[src/rtl/uart_tx_sched_if.sv]
// Requester and uart_tx side signals of the shared-serializer scheduler.
// The scheduler connects through the slave modport; the requesters and the
// uart_tx model connect through the master modport.
interface uart_tx_sched_if #(
    parameter int NUM_REQ = 4
);
    logic [NUM_REQ-1:0]   req;
    logic [8*NUM_REQ-1:0] req_data;
    logic [NUM_REQ-1:0]   req_last;
    logic [NUM_REQ-1:0]   req_ack;
    logic [NUM_REQ-1:0]   grant;
    logic                 tx_start;
    logic [7:0]           tx_data;
    logic                 tx_busy;
    logic                 pkt_done;
    logic                 pkt_abort;

    modport master (
        output req, req_data, req_last, tx_busy,
        input  req_ack, grant, tx_start, tx_data, pkt_done, pkt_abort
    );

    modport slave (
        input  req, req_data, req_last, tx_busy,
        output req_ack, grant, tx_start, tx_data, pkt_done, pkt_abort
    );
endinterface

[src/rtl/uart_tx_sched.sv]
// Packet-level round-robin scheduler sharing one uart_tx serializer between
// NUM_REQ byte-stream requesters. A grant is held from the first byte to the
// byte flagged last; a stalled packet is dropped after TIMEOUT cycles and
// every packet end is followed by GAP_CYCLES of line idle.
module uart_tx_sched #(
    parameter int NUM_REQ    = 4,
    parameter int GAP_CYCLES = 16,
    parameter int TIMEOUT    = 1024
) (
    input  logic           sclk,
    input  logic           srst,
    uart_tx_sched_if.slave bus
);
    localparam int PTR_W = (NUM_REQ > 1) ? $clog2(NUM_REQ) : 1;
    localparam int TMO_W = (TIMEOUT > 1) ? $clog2(TIMEOUT) : 1;
    localparam int GAP_W = (GAP_CYCLES > 1) ? $clog2(GAP_CYCLES) : 1;
    localparam logic [TMO_W-1:0] TMO_LAST = TMO_W'((TIMEOUT > 0) ? TIMEOUT - 1 : 0);
    localparam logic [GAP_W-1:0] GAP_LAST = GAP_W'((GAP_CYCLES > 0) ? GAP_CYCLES - 1 : 0);
    localparam logic [PTR_W-1:0] LAST_IDX = PTR_W'(NUM_REQ - 1);
    localparam logic [PTR_W:0]   NUM_REQ_W = (PTR_W + 1)'(NUM_REQ);

    typedef enum logic [2:0] {
        IDLE,
        ISSUE,
        WAIT_BUSY,
        WAIT_DONE,
        GAP
    } state_t;

    state_t               state_q, state_d;
    logic [PTR_W-1:0]     gidx_q, gidx_d;
    logic [NUM_REQ-1:0]   grant_q, grant_d;
    logic [PTR_W-1:0]     ptr_q, ptr_d;
    logic [NUM_REQ-1:0]   req_ack_q, req_ack_d;
    logic                 tx_start_q, tx_start_d;
    logic [7:0]           tx_data_q, tx_data_d;
    logic                 last_q, last_d;
    logic                 pkt_done_q, pkt_done_d;
    logic                 pkt_abort_q, pkt_abort_d;
    logic [TMO_W-1:0]     tmo_q, tmo_d;
    logic [GAP_W-1:0]     gap_q, gap_d;

    logic                 sel_req;
    logic                 sel_last;
    logic [7:0]           sel_data;
    logic                 rr_found;
    logic [PTR_W-1:0]     rr_idx;
    logic [PTR_W:0]       rr_sum;
    logic [PTR_W-1:0]     next_ptr;

    assign next_ptr = (gidx_q == LAST_IDX) ? '0 : gidx_q + 1'b1;

    // Mux the currently granted requester's lane onto sel_*.
    always_comb begin
        sel_req  = 1'b0;
        sel_last = 1'b0;
        sel_data = '0;
        for (int unsigned i = 0; i < NUM_REQ; i++) begin
            if (gidx_q == PTR_W'(i)) begin
                sel_req  = bus.req[i];
                sel_last = bus.req_last[i];
                sel_data = bus.req_data[8*i +: 8];
            end
        end
    end

    // Round-robin search starting at ptr_q, wrapping NUM_REQ-1 -> 0.
    always_comb begin
        rr_found = 1'b0;
        rr_idx   = ptr_q;
        rr_sum   = '0;
        for (int unsigned i = 0; i < NUM_REQ; i++) begin
            rr_sum = {1'b0, ptr_q} + (PTR_W + 1)'(i);
            if (rr_sum >= NUM_REQ_W) begin
                rr_sum = rr_sum - NUM_REQ_W;
            end
            if (!rr_found && bus.req[rr_sum[PTR_W-1:0]]) begin
                rr_found = 1'b1;
                rr_idx   = rr_sum[PTR_W-1:0];
            end
        end
    end

    // Next-state and registered-output computation for the packet sequencer.
    always_comb begin
        state_d     = state_q;
        gidx_d      = gidx_q;
        grant_d     = grant_q;
        ptr_d       = ptr_q;
        req_ack_d   = '0;
        tx_start_d  = 1'b0;
        tx_data_d   = tx_data_q;
        last_d      = last_q;
        pkt_done_d  = 1'b0;
        pkt_abort_d = 1'b0;
        tmo_d       = tmo_q;
        gap_d       = gap_q;
        unique case (state_q)
            IDLE: begin
                if (rr_found) begin
                    gidx_d          = rr_idx;
                    grant_d         = '0;
                    grant_d[rr_idx] = 1'b1;
                    state_d         = ISSUE;
                end
            end
            ISSUE: begin
                if (sel_req) begin
                    tx_data_d         = sel_data;
                    tx_start_d        = 1'b1;
                    req_ack_d[gidx_q] = 1'b1;
                    last_d            = sel_last;
                    tmo_d             = '0;
                    state_d           = WAIT_BUSY;
                end else if (tmo_q == TMO_LAST) begin
                    pkt_abort_d = 1'b1;
                    grant_d     = '0;
                    ptr_d       = next_ptr;
                    tmo_d       = '0;
                    gap_d       = '0;
                    state_d     = (GAP_CYCLES > 0) ? GAP : IDLE;
                end else begin
                    tmo_d = tmo_q + 1'b1;
                end
            end
            WAIT_BUSY: begin
                if (bus.tx_busy) begin
                    state_d = WAIT_DONE;
                end
            end
            WAIT_DONE: begin
                if (!bus.tx_busy) begin
                    if (last_q) begin
                        pkt_done_d = 1'b1;
                        grant_d    = '0;
                        ptr_d      = next_ptr;
                        gap_d      = '0;
                        state_d    = (GAP_CYCLES > 0) ? GAP : IDLE;
                    end else begin
                        state_d = ISSUE;
                    end
                end
            end
            GAP: begin
                if (gap_q == GAP_LAST) begin
                    gap_d   = '0;
                    state_d = IDLE;
                end else begin
                    gap_d = gap_q + 1'b1;
                end
            end
            default: begin
                state_d = IDLE;
            end
        endcase
    end

    // State and output registers; reset drops any packet in flight silently.
    always_ff @(posedge sclk) begin
        if (srst) begin
            state_q     <= IDLE;
            gidx_q      <= '0;
            grant_q     <= '0;
            ptr_q       <= '0;
            req_ack_q   <= '0;
            tx_start_q  <= 1'b0;
            tx_data_q   <= '0;
            last_q      <= 1'b0;
            pkt_done_q  <= 1'b0;
            pkt_abort_q <= 1'b0;
            tmo_q       <= '0;
            gap_q       <= '0;
        end else begin
            state_q     <= state_d;
            gidx_q      <= gidx_d;
            grant_q     <= grant_d;
            ptr_q       <= ptr_d;
            req_ack_q   <= req_ack_d;
            tx_start_q  <= tx_start_d;
            tx_data_q   <= tx_data_d;
            last_q      <= last_d;
            pkt_done_q  <= pkt_done_d;
            pkt_abort_q <= pkt_abort_d;
            tmo_q       <= tmo_d;
            gap_q       <= gap_d;
        end
    end

    assign bus.req_ack   = req_ack_q;
    assign bus.grant     = grant_q;
    assign bus.tx_start  = tx_start_q;
    assign bus.tx_data   = tx_data_q;
    assign bus.pkt_done  = pkt_done_q;
    assign bus.pkt_abort = pkt_abort_q;
endmodule

[src/flat_wrapper.sv]
// flat-port wrapper written by rule: the top's interface ports become plain ports
module uart_tx_sched_flat 
#(
    parameter int NUM_REQ    = 4,
    parameter int GAP_CYCLES = 16,
    parameter int TIMEOUT    = 1024
)
  (sclk, srst, bus_req, bus_req_data, bus_req_last, bus_tx_busy, bus_req_ack, bus_grant, bus_tx_start, bus_tx_data, bus_pkt_done, bus_pkt_abort);
  uart_tx_sched_if #(.NUM_REQ(NUM_REQ)) bus_i ();
  input  logic sclk;
  input  logic srst;
  input wire logic [$bits(bus_i.req)-1:0] bus_req;
  input wire logic [$bits(bus_i.req_data)-1:0] bus_req_data;
  input wire logic [$bits(bus_i.req_last)-1:0] bus_req_last;
  input wire logic [$bits(bus_i.tx_busy)-1:0] bus_tx_busy;
  output wire logic [$bits(bus_i.req_ack)-1:0] bus_req_ack;
  output wire logic [$bits(bus_i.grant)-1:0] bus_grant;
  output wire logic [$bits(bus_i.tx_start)-1:0] bus_tx_start;
  output wire logic [$bits(bus_i.tx_data)-1:0] bus_tx_data;
  output wire logic [$bits(bus_i.pkt_done)-1:0] bus_pkt_done;
  output wire logic [$bits(bus_i.pkt_abort)-1:0] bus_pkt_abort;
  assign bus_i.req = bus_req;
  assign bus_i.req_data = bus_req_data;
  assign bus_i.req_last = bus_req_last;
  assign bus_i.tx_busy = bus_tx_busy;
  assign bus_req_ack = bus_i.req_ack;
  assign bus_grant = bus_i.grant;
  assign bus_tx_start = bus_i.tx_start;
  assign bus_tx_data = bus_i.tx_data;
  assign bus_pkt_done = bus_i.pkt_done;
  assign bus_pkt_abort = bus_i.pkt_abort;
  uart_tx_sched #(.NUM_REQ(NUM_REQ), .GAP_CYCLES(GAP_CYCLES), .TIMEOUT(TIMEOUT)) u_core (.sclk(sclk), .srst(srst), .bus(bus_i));
endmodule
[config.mk]
export PLATFORM = ihp-sg13g2
export DESIGN_NAME = uart_tx_sched_flat
export DESIGN_NICKNAME = d
export VERILOG_FILES = /design/src/rtl/uart_tx_sched_if.sv /design/src/rtl/uart_tx_sched.sv /design/src/flat_wrapper.sv
export SDC_FILE = /design/constraint.sdc
export NUM_CORES = 1
export LEC_CHECK = 0
export BUFFER_PORTS_ARGS = -buffer_cell sg13g2_buf_2
export CORE_MARGIN = 20
export CORE_UTILIZATION = 52
export DETAILED_ROUTE_END_ITERATION = 8
export GPL_TIMING_DRIVEN = 0
export HOLD_SLACK_MARGIN = 0.06
export PLACE_DENSITY = 0.82
export SYNTH_ARGS = -nofsm -noshare
export SYNTH_HDL_FRONTEND = slang
export SYNTH_SLANG_ARGS = --single-unit
[constraint.sdc]
create_clock -name sclk -period 1.8 [get_ports sclk]
set_clock_uncertainty 0.05 [all_clocks]
set_input_delay 0.18 -clock sclk [delete_from_list [all_inputs] [get_ports sclk]]
set_output_delay 0.18 -clock sclk [all_outputs]
set_load 0.005 [all_outputs]
[ihp-sg13g2_excerpts/config.mk]
# Excerpt of ihp-sg13g2/config.mk
# The design's config.mk overrides what is set with ?=.
export DONT_USE_CELLS += \
sg13g2_lgcp_1 \
sg13g2_sighold \
sg13g2_slgcp_1 \
sg13g2_dfrbp_2
export MIN_ROUTING_LAYER    ?= Metal2
export MAX_ROUTING_LAYER    ?= Metal5
[ihp-sg13g2_excerpts/tech.lef]
# Excerpt of ihp-sg13g2/lef/sg13g2_tech.lef
LAYER Metal2
  TYPE ROUTING ;
  DIRECTION VERTICAL ;
  PITCH 0.48 ;
  WIDTH 0.20 ;
END Metal2
LAYER Metal3
  TYPE ROUTING ;
  DIRECTION HORIZONTAL ;
  PITCH 0.42 ;
  WIDTH 0.20 ;
END Metal3
LAYER Metal4
  TYPE ROUTING ;
  DIRECTION VERTICAL ;
  PITCH 0.48 ;
  WIDTH 0.20 ;
END Metal4
LAYER Metal5
  TYPE ROUTING ;
  DIRECTION HORIZONTAL ;
  PITCH 0.42 ;
  WIDTH 0.20 ;
END Metal5
# Excerpt of ihp-sg13g2/lef/sg13g2_stdcell.lef
SITE CoreSite
  CLASS CORE ;
  SIZE 0.48 BY 3.78 ;
END CoreSite
[ihp-sg13g2_excerpts/setRC.tcl]
# Excerpt of ihp-sg13g2/setRC.tcl
# Resistance in kohm and capacitance in pF, per um of wire. Final timing uses extracted values instead.
set_layer_rc -layer Metal2 -resistance 2.53519E-03 -capacitance 1.69121E-04
set_layer_rc -layer Metal3 -resistance 1.54329E-03 -capacitance 1.82832E-04
set_layer_rc -layer Metal4 -resistance 6.31424E-04 -capacitance 1.66454E-04
set_layer_rc -layer Metal5 -resistance 6.84051E-04 -capacitance 8.57431E-05
set_wire_rc -signal -resistance 2.07259E-03 -capacitance 1.73072E-04
set_wire_rc -clock -resistance 2.48603E-03 -capacitance 1.44812E-04
[ihp-sg13g2_excerpts/cells.lib]
/* Excerpt of the cell library that the flow read, with its values unchanged. It holds, for a
   selection of cell families, the type with the most total area after synthesis of the first run.
   It also covers part of the worst setup path after layout of the first run. Delay tables are given
   for some arcs of that path, cut to the rows and columns near its slews and loads. Further tables
   are examples, with their first few index points only. Everything else is left out. */
/* ihp-sg13g2/lib/sg13g2_stdcell_typ_1p20V_25C.lib */
library (sg13g2_stdcell_typ_1p20V_25C) {
  delay_model : table_lookup;
  capacitive_load_unit (1,pf);
  leakage_power_unit : "1pW";
  time_unit : "1ns";
  voltage_unit : "1V";
  input_threshold_pct_fall : 50;
  input_threshold_pct_rise : 50;
  nom_temperature : 25;
  nom_voltage : 1.2;
  output_threshold_pct_fall : 50;
  output_threshold_pct_rise : 50;
  slew_lower_threshold_pct_fall : 20;
  slew_lower_threshold_pct_rise : 20;
  slew_upper_threshold_pct_fall : 80;
  slew_upper_threshold_pct_rise : 80;
  operating_conditions (sg13g2_stdcell_typ_1p20V_25C) {
    process : 1;
    temperature : 25;
    voltage : 1.2;
  }
  power_lut_template (POWER_7x7ds1) {
    variable_1 : input_transition_time;
    variable_2 : total_output_net_capacitance;
  }
  lu_table_template (TIMING_DELAY_7x7ds1) {
    variable_1 : input_net_transition;
    variable_2 : total_output_net_capacitance;
  }
  power_lut_template (passive_POWER_7x1ds1) {
    variable_1 : input_transition_time;
  }
  cell (sg13g2_a21oi_1) {
    area : 9.072;
    cell_leakage_power : 114.477;
    pin (Y) {
      direction : "output";
      function : "!((A1*A2)+B1)";
    }
    pin (A1) {
      direction : "input";
      capacitance : 0.00301392;
    }
    pin (A2) {
      direction : "input";
      capacitance : 0.00304949;
    }
    pin (B1) {
      direction : "input";
      capacitance : 0.00287829;
    }
  }
  cell (sg13g2_buf_1) {
    area : 7.2576;
    pin (X) {
      direction : "output";
      function : "A";
      timing () {
        related_pin : "A";
        timing_sense : positive_unate;
        timing_type : combinational;
        cell_rise (TIMING_DELAY_7x7ds1) {
          index_1 ("0.0186, 0.0966, 0.174");
          index_2 ("0.001, 0.0234, 0.039");
          values ( \
            "0.0497009, 0.115315, 0.158891", \
            "0.0829743, 0.149228, 0.192875", \
            "0.103788, 0.170779, 0.214343" \
          );
        }
      }
    }
    pin (A) {
      direction : "input";
      capacitance : 0.00226339;
    }
  }
  cell (sg13g2_buf_2) {
    area : 9.072;
    pin (X) {
      direction : "output";
      function : "A";
      timing () {
        related_pin : "A";
        timing_sense : positive_unate;
        timing_type : combinational;
        cell_fall (TIMING_DELAY_7x7ds1) {
          index_1 ("0.0966, 0.174");
          index_2 ("0.001, 0.0468");
          values ( \
            "0.0973287, 0.160149", \
            "0.121182, 0.185907" \
          );
        }
      }
    }
    pin (A) {
      direction : "input";
      capacitance : 0.00261926;
    }
  }
  cell (sg13g2_buf_8) {
    area : 23.5872;
    pin (X) {
      direction : "output";
      function : "A";
      timing () {
        related_pin : "A";
        timing_sense : positive_unate;
        timing_type : combinational;
        cell_rise (TIMING_DELAY_7x7ds1) {
          index_1 ("0.0186, 0.0966");
          index_2 ("0.001, 0.1872");
          values ( \
            "0.0558704, 0.128711", \
            "0.0936785, 0.167695" \
          );
        }
      }
    }
    pin (A) {
      direction : "input";
      capacitance : 0.00856578;
    }
  }
  cell (sg13g2_dfrbpq_1) {
    area : 48.9888;
    cell_leakage_power : 510.516;
    pin (Q) {
      direction : "output";
      function : "IQ";
      timing () {
        related_pin : "CLK";
        timing_sense : non_unate;
        timing_type : rising_edge;
        cell_rise (TIMING_DELAY_7x7ds1) {
          index_1 ("0.0186, 0.0966, 0.174");
          index_2 ("0.001, 0.0234");
          values ( \
            "0.156312, 0.221556", \
            "0.193883, 0.259702", \
            "0.219552, 0.28525" \
          );
        }
      }
    }
    pin (CLK) {
      direction : "input";
      capacitance : 0.00276968;
      internal_power () {
        rise_power (passive_POWER_7x1ds1) {
          index_1 ("0.0186, 0.0966, 0.174");
          values ( \
            "0.0110468, 0.0106605, 0.0106869" \
          );
        }
      }
    }
    pin (D) {
      direction : "input";
      capacitance : 0.00141962;
    }
    pin (RESET_B) {
      direction : "input";
      capacitance : 0.00508666;
    }
    ff (IQ,IQN) {
      clear : "RESET_B'";
      clocked_on : "CLK";
      next_state : "D";
    }
  }
  cell (sg13g2_mux4_1) {
    area : 38.1024;
    cell_leakage_power : 464.975;
    pin (X) {
      direction : "output";
      function : "(A0*(!S0*!S1))+(A1*(S0*!S1))+(A2*(!S0*S1))+(A3*(S0*S1))";
      internal_power () {
        related_pin : "S1";
        rise_power (POWER_7x7ds1) {
          index_1 ("0.0186, 0.0966");
          index_2 ("0.001, 0.0234");
          values ( \
            "0.00743647, 0.00773567", \
            "0.00772987, 0.00809227" \
          );
        }
      }
    }
    pin (A0) {
      direction : "input";
      capacitance : 0.0027824;
    }
    pin (A1) {
      direction : "input";
      capacitance : 0.00275974;
    }
    pin (A2) {
      direction : "input";
      capacitance : 0.00278105;
    }
    pin (A3) {
      direction : "input";
      capacitance : 0.00284281;
    }
    pin (S0) {
      direction : "input";
      capacitance : 0.00824878;
    }
    pin (S1) {
      direction : "input";
      capacitance : 0.00501805;
    }
  }
  cell (sg13g2_nand2_1) {
    area : 7.2576;
    cell_leakage_power : 81.2456;
    pin (Y) {
      direction : "output";
      function : "!(A*B)";
    }
    pin (A) {
      direction : "input";
      capacitance : 0.00288593;
    }
    pin (B) {
      direction : "input";
      capacitance : 0.00297812;
    }
  }
  cell (sg13g2_nand3_1) {
    area : 9.072;
    pin (Y) {
      direction : "output";
      function : "!(A*B*C)";
      timing () {
        related_pin : "A";
        timing_sense : negative_unate;
        timing_type : combinational;
        cell_fall (TIMING_DELAY_7x7ds1) {
          index_1 ("0.0966, 0.174, 0.3294");
          index_2 ("0.001, 0.0234, 0.039");
          values ( \
            "0.0694206, 0.217081, 0.310674", \
            "0.0856332, 0.252329, 0.347774", \
            "0.108146, 0.311207, 0.416124" \
          );
        }
      }
    }
    pin (A) {
      direction : "input";
      capacitance : 0.00287977;
    }
    pin (B) {
      direction : "input";
      capacitance : 0.00300949;
    }
    pin (C) {
      direction : "input";
      capacitance : 0.00297917;
    }
  }
  cell (sg13g2_nor2b_1) {
    area : 9.072;
    pin (Y) {
      direction : "output";
      function : "!(A+!B_N)";
      timing () {
        related_pin : "B_N";
        timing_sense : positive_unate;
        timing_type : combinational;
        cell_rise (TIMING_DELAY_7x7ds1) {
          index_1 ("0.0186, 0.0966, 0.174");
          index_2 ("0.001, 0.0234");
          values ( \
            "0.0718906, 0.203199", \
            "0.105429, 0.236985", \
            "0.126989, 0.258726" \
          );
        }
      }
    }
    pin (A) {
      direction : "input";
      capacitance : 0.00292348;
    }
    pin (B_N) {
      direction : "input";
      capacitance : 0.00226593;
    }
  }
}
==> Yosys cells after proc, flatten, opt, wreduce, memory -nomap -nowiden <==
Cells that the tools add are included.
{ "classes": {"muxes": 63, "magnitude_cmp": 12, "n_reduce_logical": 23, "n_eq_ne": 17, "add_sub_neg": 10, "bitwise": 3} }
{ "op_table": {"columns": ["operator", "count"], "rows": [
  ["two-way mux 8 bit", 4],
  ["two-way mux 2 bit", 13],
  ["two-way mux 4 bit", 6],
  ["case mux 4 bit (3 select lines)", 2],
  ["two-way mux 1 bit", 21],
  ["two-way mux 3 bit", 7],
  ["two-way mux 10 bit", 2],
  ["< comparator 2 x 3 -> 1 bit, second input constant", 6],
  ["case mux 3 bit (5 select lines)", 1],
  ["AND reduction 5 bit", 3],
  ["adder 10 x 1 -> 10 bit, second input constant", 1],
  ["equality test 10 bit, second input constant", 1],
  ["greater-or-equal comparator 3 bit, second input constant", 3],
  ["OR reduction 3 bit", 3],
  ["binary-select mux 1 bit (select 2 bit)", 4],
  ["!= test 2 x 1 -> 1 bit, second input constant", 4],
  ["subtractor 2 x 1 -> 2 bit, second input constant", 4],
  ["adder 2 x 2 -> 3 bit, second input constant", 2],
  ["equality test 3 x 2 -> 1 bit, second input constant", 2],
  ["!= test 2 bit, second input constant", 3],
  ["AND reduction 6 bit", 1],
  ["nonzero test 3 bit", 2],
  ["logical AND 1 bit", 5],
  ["adder 4 x 1 -> 4 bit, second input constant", 1],
  ["other kinds (19)", 27]
]} }
{ "word_totals": {"out_inout_bits": 19, "reg_bits": 41, "inputBits": 43, "elab_cells": 140} }

==> Longest topological paths before layout <==
Gate-level depths: netlist of the first run.
{ "depth": {"depth_word": 20, "ltp_mapped": 7, "depth_no_buf": 5} }

==> Least setup slack after synthesis of the first run <==
OpenSTA, ideal clock, no wires.
{ "synth_timing": {"path_type": "register -> register", "start": "register u_core.gidx_q[0]", "end": "register u_core.ptr_q[0]", "stages_incl_launch_ff": 7, "path_buffers": 1, "setup_ns": 0.122, "setup_slack_ns": 0.536, "required_time_ns": 1.628, "arrival_time_ns": 1.092, "synth_period_minus_slack_ns": 1.264, "cell_sequence": "dfrbpq_1 > buf_16 > mux4_1 > nor3_2 > nand2_2 > a21oi_2 > mux2_1"} }
{ "synth_via": {"elab_chain_len": 7, "elab_cells_between_ends": 17, "classes_between": "add/sub: 1; eq/ne: 4; mux: 10; reduce/logical: 2"} }
{ "synth_lines": {"columns": ["item", "line", "source"], "rows": [
  ["start: declaration", "uart_tx_sched.sv:31", "logic [PTR_W-1:0] gidx_q, gidx_d;"],
  ["start signal: assignment", "uart_tx_sched.sv:175", "gidx_q <= gidx_d;"],
  ["logical NOT 2 bit", "uart_tx_sched.sv:59", "if (gidx_q == PTR_W'(i)) begin"],
  ["two-way mux 1 bit (4 in series)", "uart_tx_sched.sv:59", null],
  ["!= test 2 bit (no line)", null, null],
  ["AND reduction 5 bit (no line)", null, null],
  ["end signal: assignment", "uart_tx_sched.sv:177", "ptr_q <= ptr_d;"],
  ["end: declaration", "uart_tx_sched.sv:33", "logic [PTR_W-1:0] ptr_q, ptr_d;"]
]} }
Parallel ways exist; a longest one is shown, timed or not. The select of a mux whose other input is x is not followed.
A chain may end at the register's enable or synchronous reset.

==> Final worst setup path of the first run <==
{ "layout_timing": {"start": "register u_core.state_q[0]", "end": "register u_core.req_ack_q[0], in the netlist u_core.bus.req_ack[0]"} }
{ "layout_via": {"elab_chain_len": 3} }
{ "layout_lines": {"columns": ["item", "line", "source"], "rows": [
  ["start: declaration", "uart_tx_sched.sv:30", "state_t state_q, state_d;"],
  ["start signal: assignment", "uart_tx_sched.sv:174", "state_q <= state_d;"],
  ["equality test 3 x 1 -> 1 bit", "uart_tx_sched.sv:98", "unique case (state_q)"],
  ["NOT 1 bit (no line)", null, null],
  ["OR reduction 3 bit (no line)", null, null],
  ["end signal: assignment", "uart_tx_sched.sv:178", "req_ack_q <= req_ack_d;"],
  ["end: declaration", "uart_tx_sched.sv:34", "logic [NUM_REQ-1:0] req_ack_q, req_ack_d;"]
]} }
No other way between the ends.

==> Cells and area after synthesis of the first run, for the excerpt's cell types <==
{ "synth_cells_by_type": {"columns": ["cell", "count", "total_area_um2"], "rows": [
  ["dfrbpq_1", 41, 2008.5],
  ["mux4_1", 10, 381.0],
  ["nand2_1", 34, 246.8],
  ["a21oi_1", 25, 226.8],
  ["nor2b_1", 12, 108.9],
  ["buf_1", 9, 65.3],
  ["nand3_1", 3, 27.2],
  ["buf_8", 1, 23.6],
  ["buf_2", 2, 18.1],
  ["types not in the excerpt (26)", 116, 1250.0],
  ["total", 253, 4356.3]
]} }

==> Worst setup path after layout of the first run, arc by arc <==
Extracted parasitics: loads include the wires, and delays are computed at the effective capacitance, not at the whole load.
{ "layout_path_start": {"path_type": "register -> register", "launch_clock_arrival_ns": 0.2213} }
{ "layout_path_arcs": {"columns": ["cell", "pins", "edge_in_out", "wire_delay_in_ns", "in_slew_ns", "load_pF", "arc_delay_ns"], "rows": [
  ["dfrbpq_1", "CLK -> Q", "rise -> rise", 0.0000, 0.0421, 0.0094, 0.1921],
  ["buf_8", "A -> X", "rise -> rise", 0.0001, 0.0478, 0.0139, 0.0751],
  ["buf_1", "A -> X", "rise -> rise", 0.0001, 0.0218, 0.0363, 0.1522],
  ["nor2b_1", "B_N -> Y", "rise -> rise", 0.0005, 0.1531, 0.0043, 0.1404],
  ["buf_1", "A -> X", "rise -> rise", 0.0000, 0.0680, 0.0133, 0.1069],
  ["buf_1", "A -> X", "rise -> rise", 0.0001, 0.0630, 0.0379, 0.1749],
  ["nand3_1", "A -> Y", "rise -> fall", 0.0002, 0.1598, 0.0121, 0.1633],
  ["buf_2", "A -> X", "fall -> fall", 0.0001, 0.1372, 0.0179, 0.1332],
  ["buf_1", "A -> X", "fall -> fall", 0.0002, 0.0425, 0.0368, 0.1480],
  ["nor4_1", "D -> Y", "fall -> rise", 0.0002, 0.1190, 0.0035, 0.1314]
]} }
{ "layout_capture": {"arrival_time_ns": 1.6403, "required_time_ns": 1.8272, "setup_slack_ns": 0.1869} }

==> flow_summary.ini, run 1 <==
[placement]
dp_hpwl_um = 7050
routabilityCongestion = 0.498
portBuffers = 60

[detailed_routing]
routedWlPerCell_um = 22.4
drc = 0
wl_metal2_um = 4930
wl_metal4_um = 333
ant_nets = 0
wl_metal3_um = 3320
wirelength_um = 8590
drt-initial-drc-count = 105
first_pass_iters = 4
vias = 2103
vias_per_cell = 5.48

[clocking]
htreeDepth = 3
cts_tree = built
path_clk_slew_ns = 0.04
cts_buffers = 9
clock_sinks = 41
cts-resized-gates = 0
clockRootBuffer = buf_4
insertion_delay_ns = 0.23
clockBufferDepth = 2

[logic_synthesis]
ys_ff_latch = 41
syn_area_um2 = 4360
yosys_warnings = 1
synth_ff_type = dfrbpq_1
syn_area_per_cell_um2 = 17.2
ys_seq_area_share_pct = 46.1
ys_types = 35
synth_cells = 253

[floorplan]
tap_cells = 0
start_util_pct = 54.9
row_count = 23
dieArea_um2 = 17300
die_y_um = 132
io_pins = 62
core-area_um2 = 7930
die_width_um = 132

[finish]
antenna_cells = 0
final_common_cell = buf_2
post-route-util_pct = 69.1
seq_area_um2 = 2010
drive_gt1_share_pct = 20.8
nNetsFinal = 422
filler_cell_count = 413
layout_common_cells = 62 x buf_2, 41 x dfrbpq_1, 41 x tiehi
multi_input_area_um2 = 2130
area_delta_synth_final_pct = 25.7

[setup_path]
r2r_slack_ns = 0.19
critPathMaxFanout = 8
path_cells = buf_8 -> buf_1 -> nor2b_1 -> buf_1 -> buf_1 -> nand3_1 -> buf_2 -> buf_1 -> nor4_1
cp.required_ns = 1.83
r2r-start = u_core.state_q[0]
crit_arrival_ns = 1.64
cpPeakStageDelay_ns = 0.19
crit_path_start_kind = register
ff2ff_path_depth = 9
path_common_cell = buf_1
crit_path_end_kind = register
crit_path_top_delay_cell = dfrbpq_1
critical_path_class = reg -> reg
worstReg2RegEnd = u_core.bus.req_ack[0]

[power]
totalPowerFinal_mw = 2.52
p_per_area_nw_per_um2 = 461
p_leak_nw = 177
ir_drop_mv = 5.35

[timing]
drv_fanout = 0
period_minus_slack_ns = 1.61
slew_headroom_pct = 84.8
worst_slew_pin_slew_ns = 0.381
timing.fmax_mhz = 620
setup_violations = 0
finalCritPeriodShare_pct = 89.6
slew_viol_final = 0
finalHoldViolations = 0
tns_ns = 0
rsz0062_at_grt = no

[global_route]
grt_busiest_layer = Metal2
grtUsageTotal_pct = 6.93
grt_first_pass_wirelength_um = 13400
grt_max_degree = 9
grt_util_metal2_pct = 18.5
grt-ovfl-total = 0
use_metal3_pct = 10.3
globalRoutemetal4Util_pct = 0
antenna_found_initial = 0
grt_pass1_vias = 2117

[min_path]
hold_class = in -> reg
hold-path-endpoint = u_core.bus.tx_start
whs_path_depth = 2
hp-start = srst

[job]
maxCapViolCount = 0

[run_status]
status = completed
==> power breakdown <==
| part | switching, mW | internal, mW | total, mW |
|---|---|---|---|
| Combinational | 0.360 | 0.343 | 0.702 |
| Clock | 0.211 | 0.195 | 0.406 |
| Sequential | 0.0457 | 1.37 | 1.41 |
| Total | 0.616 | 1.91 | 2.52 |
==> worst max-delay path by stage <==
stage                           start                     to  slack, ns  cells after the start
floorplan            u_core.gidx_q[0]        u_core.ptr_q[0]       0.54                      6
global route        u_core.state_q[0]  u_core.bus.req_ack[0]       0.05                      9
detailed placement  u_core.state_q[0]  u_core.bus.req_ack[0]       0.18                      9
CTS                 u_core.state_q[0]  u_core.bus.req_ack[0]       0.16                      9
finish              u_core.state_q[0]  u_core.bus.req_ack[0]       0.19                      9
global placement     u_core.gidx_q[0]        u_core.ptr_q[0]       0.36                      6
==> routing by layer <==
metal / share of wire [%] / vias to the layer above
Metal4: 3.9 / 2
Metal5: 0.10 / -
Metal1: - / 1142
Metal2: 57 / 901
Metal3: 39 / 58
==> logic make-up after synthesis <==
kind of cell / Yosys count / share of synthesized area, %
XOR/XNOR: 11 / 3.67
other: 1 / 0.167
buffers and inverters: 23 / 4.75
flip-flops: 41 / 46.1
AND/OR/NAND/NOR: 118 / 24.3
AO/OA/AOI/OAI: 43 / 9.79
multiplexers: 16 / 11.2
==> final cells by class <==
cell class / instances / share of cell area [%]
multi-input cells: 188 / 39.0
tie cells: 41 / 5.43
clock inverters: 7 / 0.696
repair buffers: 75 / 12.1
flip-flops and latches: 41 / 36.7
inverters: 10 / 0.994
plain buffers: 13 / 2.78
clock buffers: 9 / 2.38
==> registers in the layout, indices dropped and copies added (netlist names) <==
name,cells
u_core.tmo_q,10
u_core.bus.tx_data,8
u_core.bus.grant,4
u_core.bus.req_ack,4
u_core.gap_q,4
u_core.state_q,3
u_core.gidx_q,2
u_core.ptr_q,2
u_core.bus.pkt_abort,1
u_core.bus.pkt_done,1
u_core.bus.tx_start,1
u_core.last_q,1
==> cells in the mapped netlist, types with 2 or more instances <==
library cell  count  area, um2
a21o_1            3       38.1
xor2_1            5       72.6
xnor2_1           6       87.1
mux2_1            6        109
o21ai_1           9       81.6
nor2_1           22        160
dfrbpq_1         41       2010
nand3_1           3       27.2
a22oi_1           2       21.7
nand2b_1         10       90.7
inv_1            10       54.4
and3_1            5       63.5
nand3b_1          3       38.1
mux4_1           10        381
nor3_1            8       72.6
and4_1            2       29.0
nand4_1           4       43.5
nor2_2            2       21.8
a221oi_1          2       29.0
a21oi_1          25        227
buf_2             2       18.1
nand2_1          34        247
nor4_1            7       76.2
a21oi_2           2       29.0
buf_1             9       65.3
nor2b_1          12        109
==> repair_timing <==
action                                  in CTS  in global routing
setup buffers                                0                  2
hold buffers                                 1                  0
endpoints found under the setup margin       0                  1
endpoints found under the hold margin        1                  0
==> worst max-delay path: cells and delay by family, from the launching register on <==
family / cells / cell delay [ns]
flip-flops: 1 / 0.19
AND/OR/NAND/NOR: 3 / 0.43
buffers and inverters: 6 / 0.79
==> through the flow <==
stage / cell area [um2] / worst slack, ns / cells / hold WS (ns)
after floorplan: 4650 / 0.536 / 293 / 0.188
after global placement: 5190 / 0.360 / 353 / 0.235
after detailed placement: 5280 / 0.180 / 365 / 0.242
after CTS: 5460 / 0.162 / 382 / 0.0834
after global routing: 5480 / 0.0497 / 384 / 0.0775
final: 5480 / 0.187 / 384 / 0.0881
Note: power is estimated with default switching activity, not from simulation.
==> run 2, diff against run 1 <==
- PLACE_DENSITY: 0.82 -> 0.74
==> run 2 against run 1 <==
  * Combinational power rose by 1%
  * Flip-flop and latch count did not move
  * Die area did not move
  * Maximum frequency down 2.4%
  * Global-route usage is 0.13 points higher
  * Cell area fell by 0.26%
  * Power increased by 0.22%
  * Sequential share of layout area is 0.097 points higher
  * Register-to-register slack worse by 0.04 ns
  * Largest power group unchanged
  * Highest routed layer is now Metal4
==> flow_summary.ini, run 2 (synthesis gave the netlist of run 1 again) <==
[setup_path]
path_common_cell = buf_1
critical_path_class = reg -> reg
startpoint = u_core.state_q[0]
ff2ff_path_depth = 10
crit_path_top_delay_cell = nand3_1
crit_arrival_ns = 1.71
cp.required_ns = 1.86
path_cells = buf_8 -> buf_1 -> nor2b_1 -> buf_1 -> buf_1 -> nand3_1 -> buf_2 -> buf_1 -> nand2_1 -> a21oi_1
critPathMaxFanout = 8
crit_path_start_kind = register
worstReg2RegEnd = u_core.bus.tx_data[4]
cpPeakStageDelay_ns = 0.20
r2r_slack_ns = 0.15
r2r-start = u_core.state_q[0]
crit_path_end_kind = register

[floorplan]
tap_cells = 0
io_pins = 62
die_width_um = 132
dieArea_um2 = 17300
core-area_um2 = 7930
die_y_um = 132
start_util_pct = 54.9
row_count = 23

[placement]
dpl-instance-area_um2 = 5280
dpl_worst_slack_ns = 0.160
routabilityCongestion = 0.577
dp.cells = 365
dp_hpwl_um = 7250
portBuffers = 60

[detailed_routing]
vias = 2053
wl_metal4_um = 160
wirelength_um = 8830
drt-initial-drc-count = 83
ant_nets = 0
wl_metal3_um = 3630
drc = 0
wl_metal2_um = 5030
routedWlPerCell_um = 23.1
vias_per_cell = 5.37
first_pass_iters = 4

[clocking]
insertion_delay_ns = 0.23
path_clk_slew_ns = 0.05
clock_sinks = 41
clockBufferDepth = 2
clockRootBuffer = buf_4
cts_tree = built
htreeDepth = 3
cts_buffers = 9
cts-resized-gates = 0

[min_path]
hold-path-endpoint = u_core.bus.tx_start
hp-start = srst
hold_class = in -> reg
whs_path_depth = 2

[timing]
period_minus_slack_ns = 1.65
tns_ns = 0
drv_fanout = 0
worst_slew_pin_slew_ns = 0.380
setup_violations = 0
hold_ws_ns = 0.122
rsz0062_at_grt = no
finalWorstSetupSlack_ns = 0.147
timing.fmax_mhz = 605
slew_viol_final = 0
finalHoldViolations = 0
slew_headroom_pct = 84.9
finalCritPeriodShare_pct = 91.9

[power]
ir_drop_mv = 4.48
p_clk_share_pct = 16.0
p_sw_uw = 625
p_comb_share_pct = 28.1
power_frac_seq_pct = 55.9
internal_power_mw = 1.90
netSwitchingFraction_pct = 24.7
p_per_area_nw_per_um2 = 463
totalPowerFinal_mw = 2.53
p_leak_nw = 177

[finish]
antenna_cells = 0
largest-register = u_core.tmo_q
final-instance-count-excl-fill = 382
fin_area_um2 = 5460
layout_common_cells = 62 x buf_2, 41 x dfrbpq_1, 41 x tiehi
area_delta_synth_final_pct = 25.4
post-route-util_pct = 68.9
largest_register_ff_count = 10
drive_gt1_share_pct = 20.9
nNetsFinal = 420
final_common_cell = buf_2

[global_route]
grtUsageTotal_pct = 7.07
grt_pass1_vias = 2073
grt_max_degree = 9
grt-ovfl-total = 0
grt_first_pass_wirelength_um = 13400
antenna_found_initial = 0

[run_status]
status = completed

[job]
maxCapViolCount = 0
## run 2: final cells by class
class | count | area [um2]
plain buffers | 13 | 152
repair buffers | 73 | 648
fillers | 415 | 2470
clock buffers | 9 | 131
inverters | 10 | 54.4
clock inverters | 7 | 38.1
multi-input cells | 188 | 2130
flip-flops and latches | 41 | 2010
tie cells | 41 | 298
## run 2: timing repair
| action | CTS | global route |
|---|---|---|
| endpoints found under the hold margin | 1 | 0 |
| hold buffers | 1 | 0 |
| setup buffers | 0 | 0 |
## run 2: layer usage
layer   vias to the layer above  share of wire (%)  track usage [%]
Metal5                        -                  0                0
Metal4                        0                1.8                0
Metal3                       31                 41             10.4
Metal2                      883                 57             18.9
Metal1                     1139                  -                -
## run 2: power by group through the flow
| stage | sequential, mW | combinational (mW) | clock [mW] |
|---|---|---|---|
| after floorplan | 1.42 | 0.501 | 0 |
| after global placement | 1.43 | 0.664 | 0 |
| after detailed placement | 1.43 | 0.704 | 0 |
| after CTS | 1.41 | 0.708 | 0.418 |
| after global routing | 1.42 | 0.775 | 0.454 |
| final | 1.41 | 0.709 | 0.405 |
## run 2: worst max path at each step
stage	end	slack (ns)
after CTS	u_core.bus.tx_data[4]	0.16
after floorplan	u_core.ptr_q[0]	0.54
after global placement	u_core.bus.grant[1]	0.38
after detailed placement	u_core.bus.tx_data[4]	0.16
after global routing	u_core.bus.tx_data[4]	0.02
final	u_core.bus.tx_data[4]	0.15
## run 2: critical path, delay by kind of cell, from the launching register on
family / cells / cell delay, ns
AND/OR/NAND/NOR: 3 / 0.41
buffers and inverters: 6 / 0.82
AO/OA/AOI/OAI: 1 / 0.08
flip-flops: 1 / 0.19
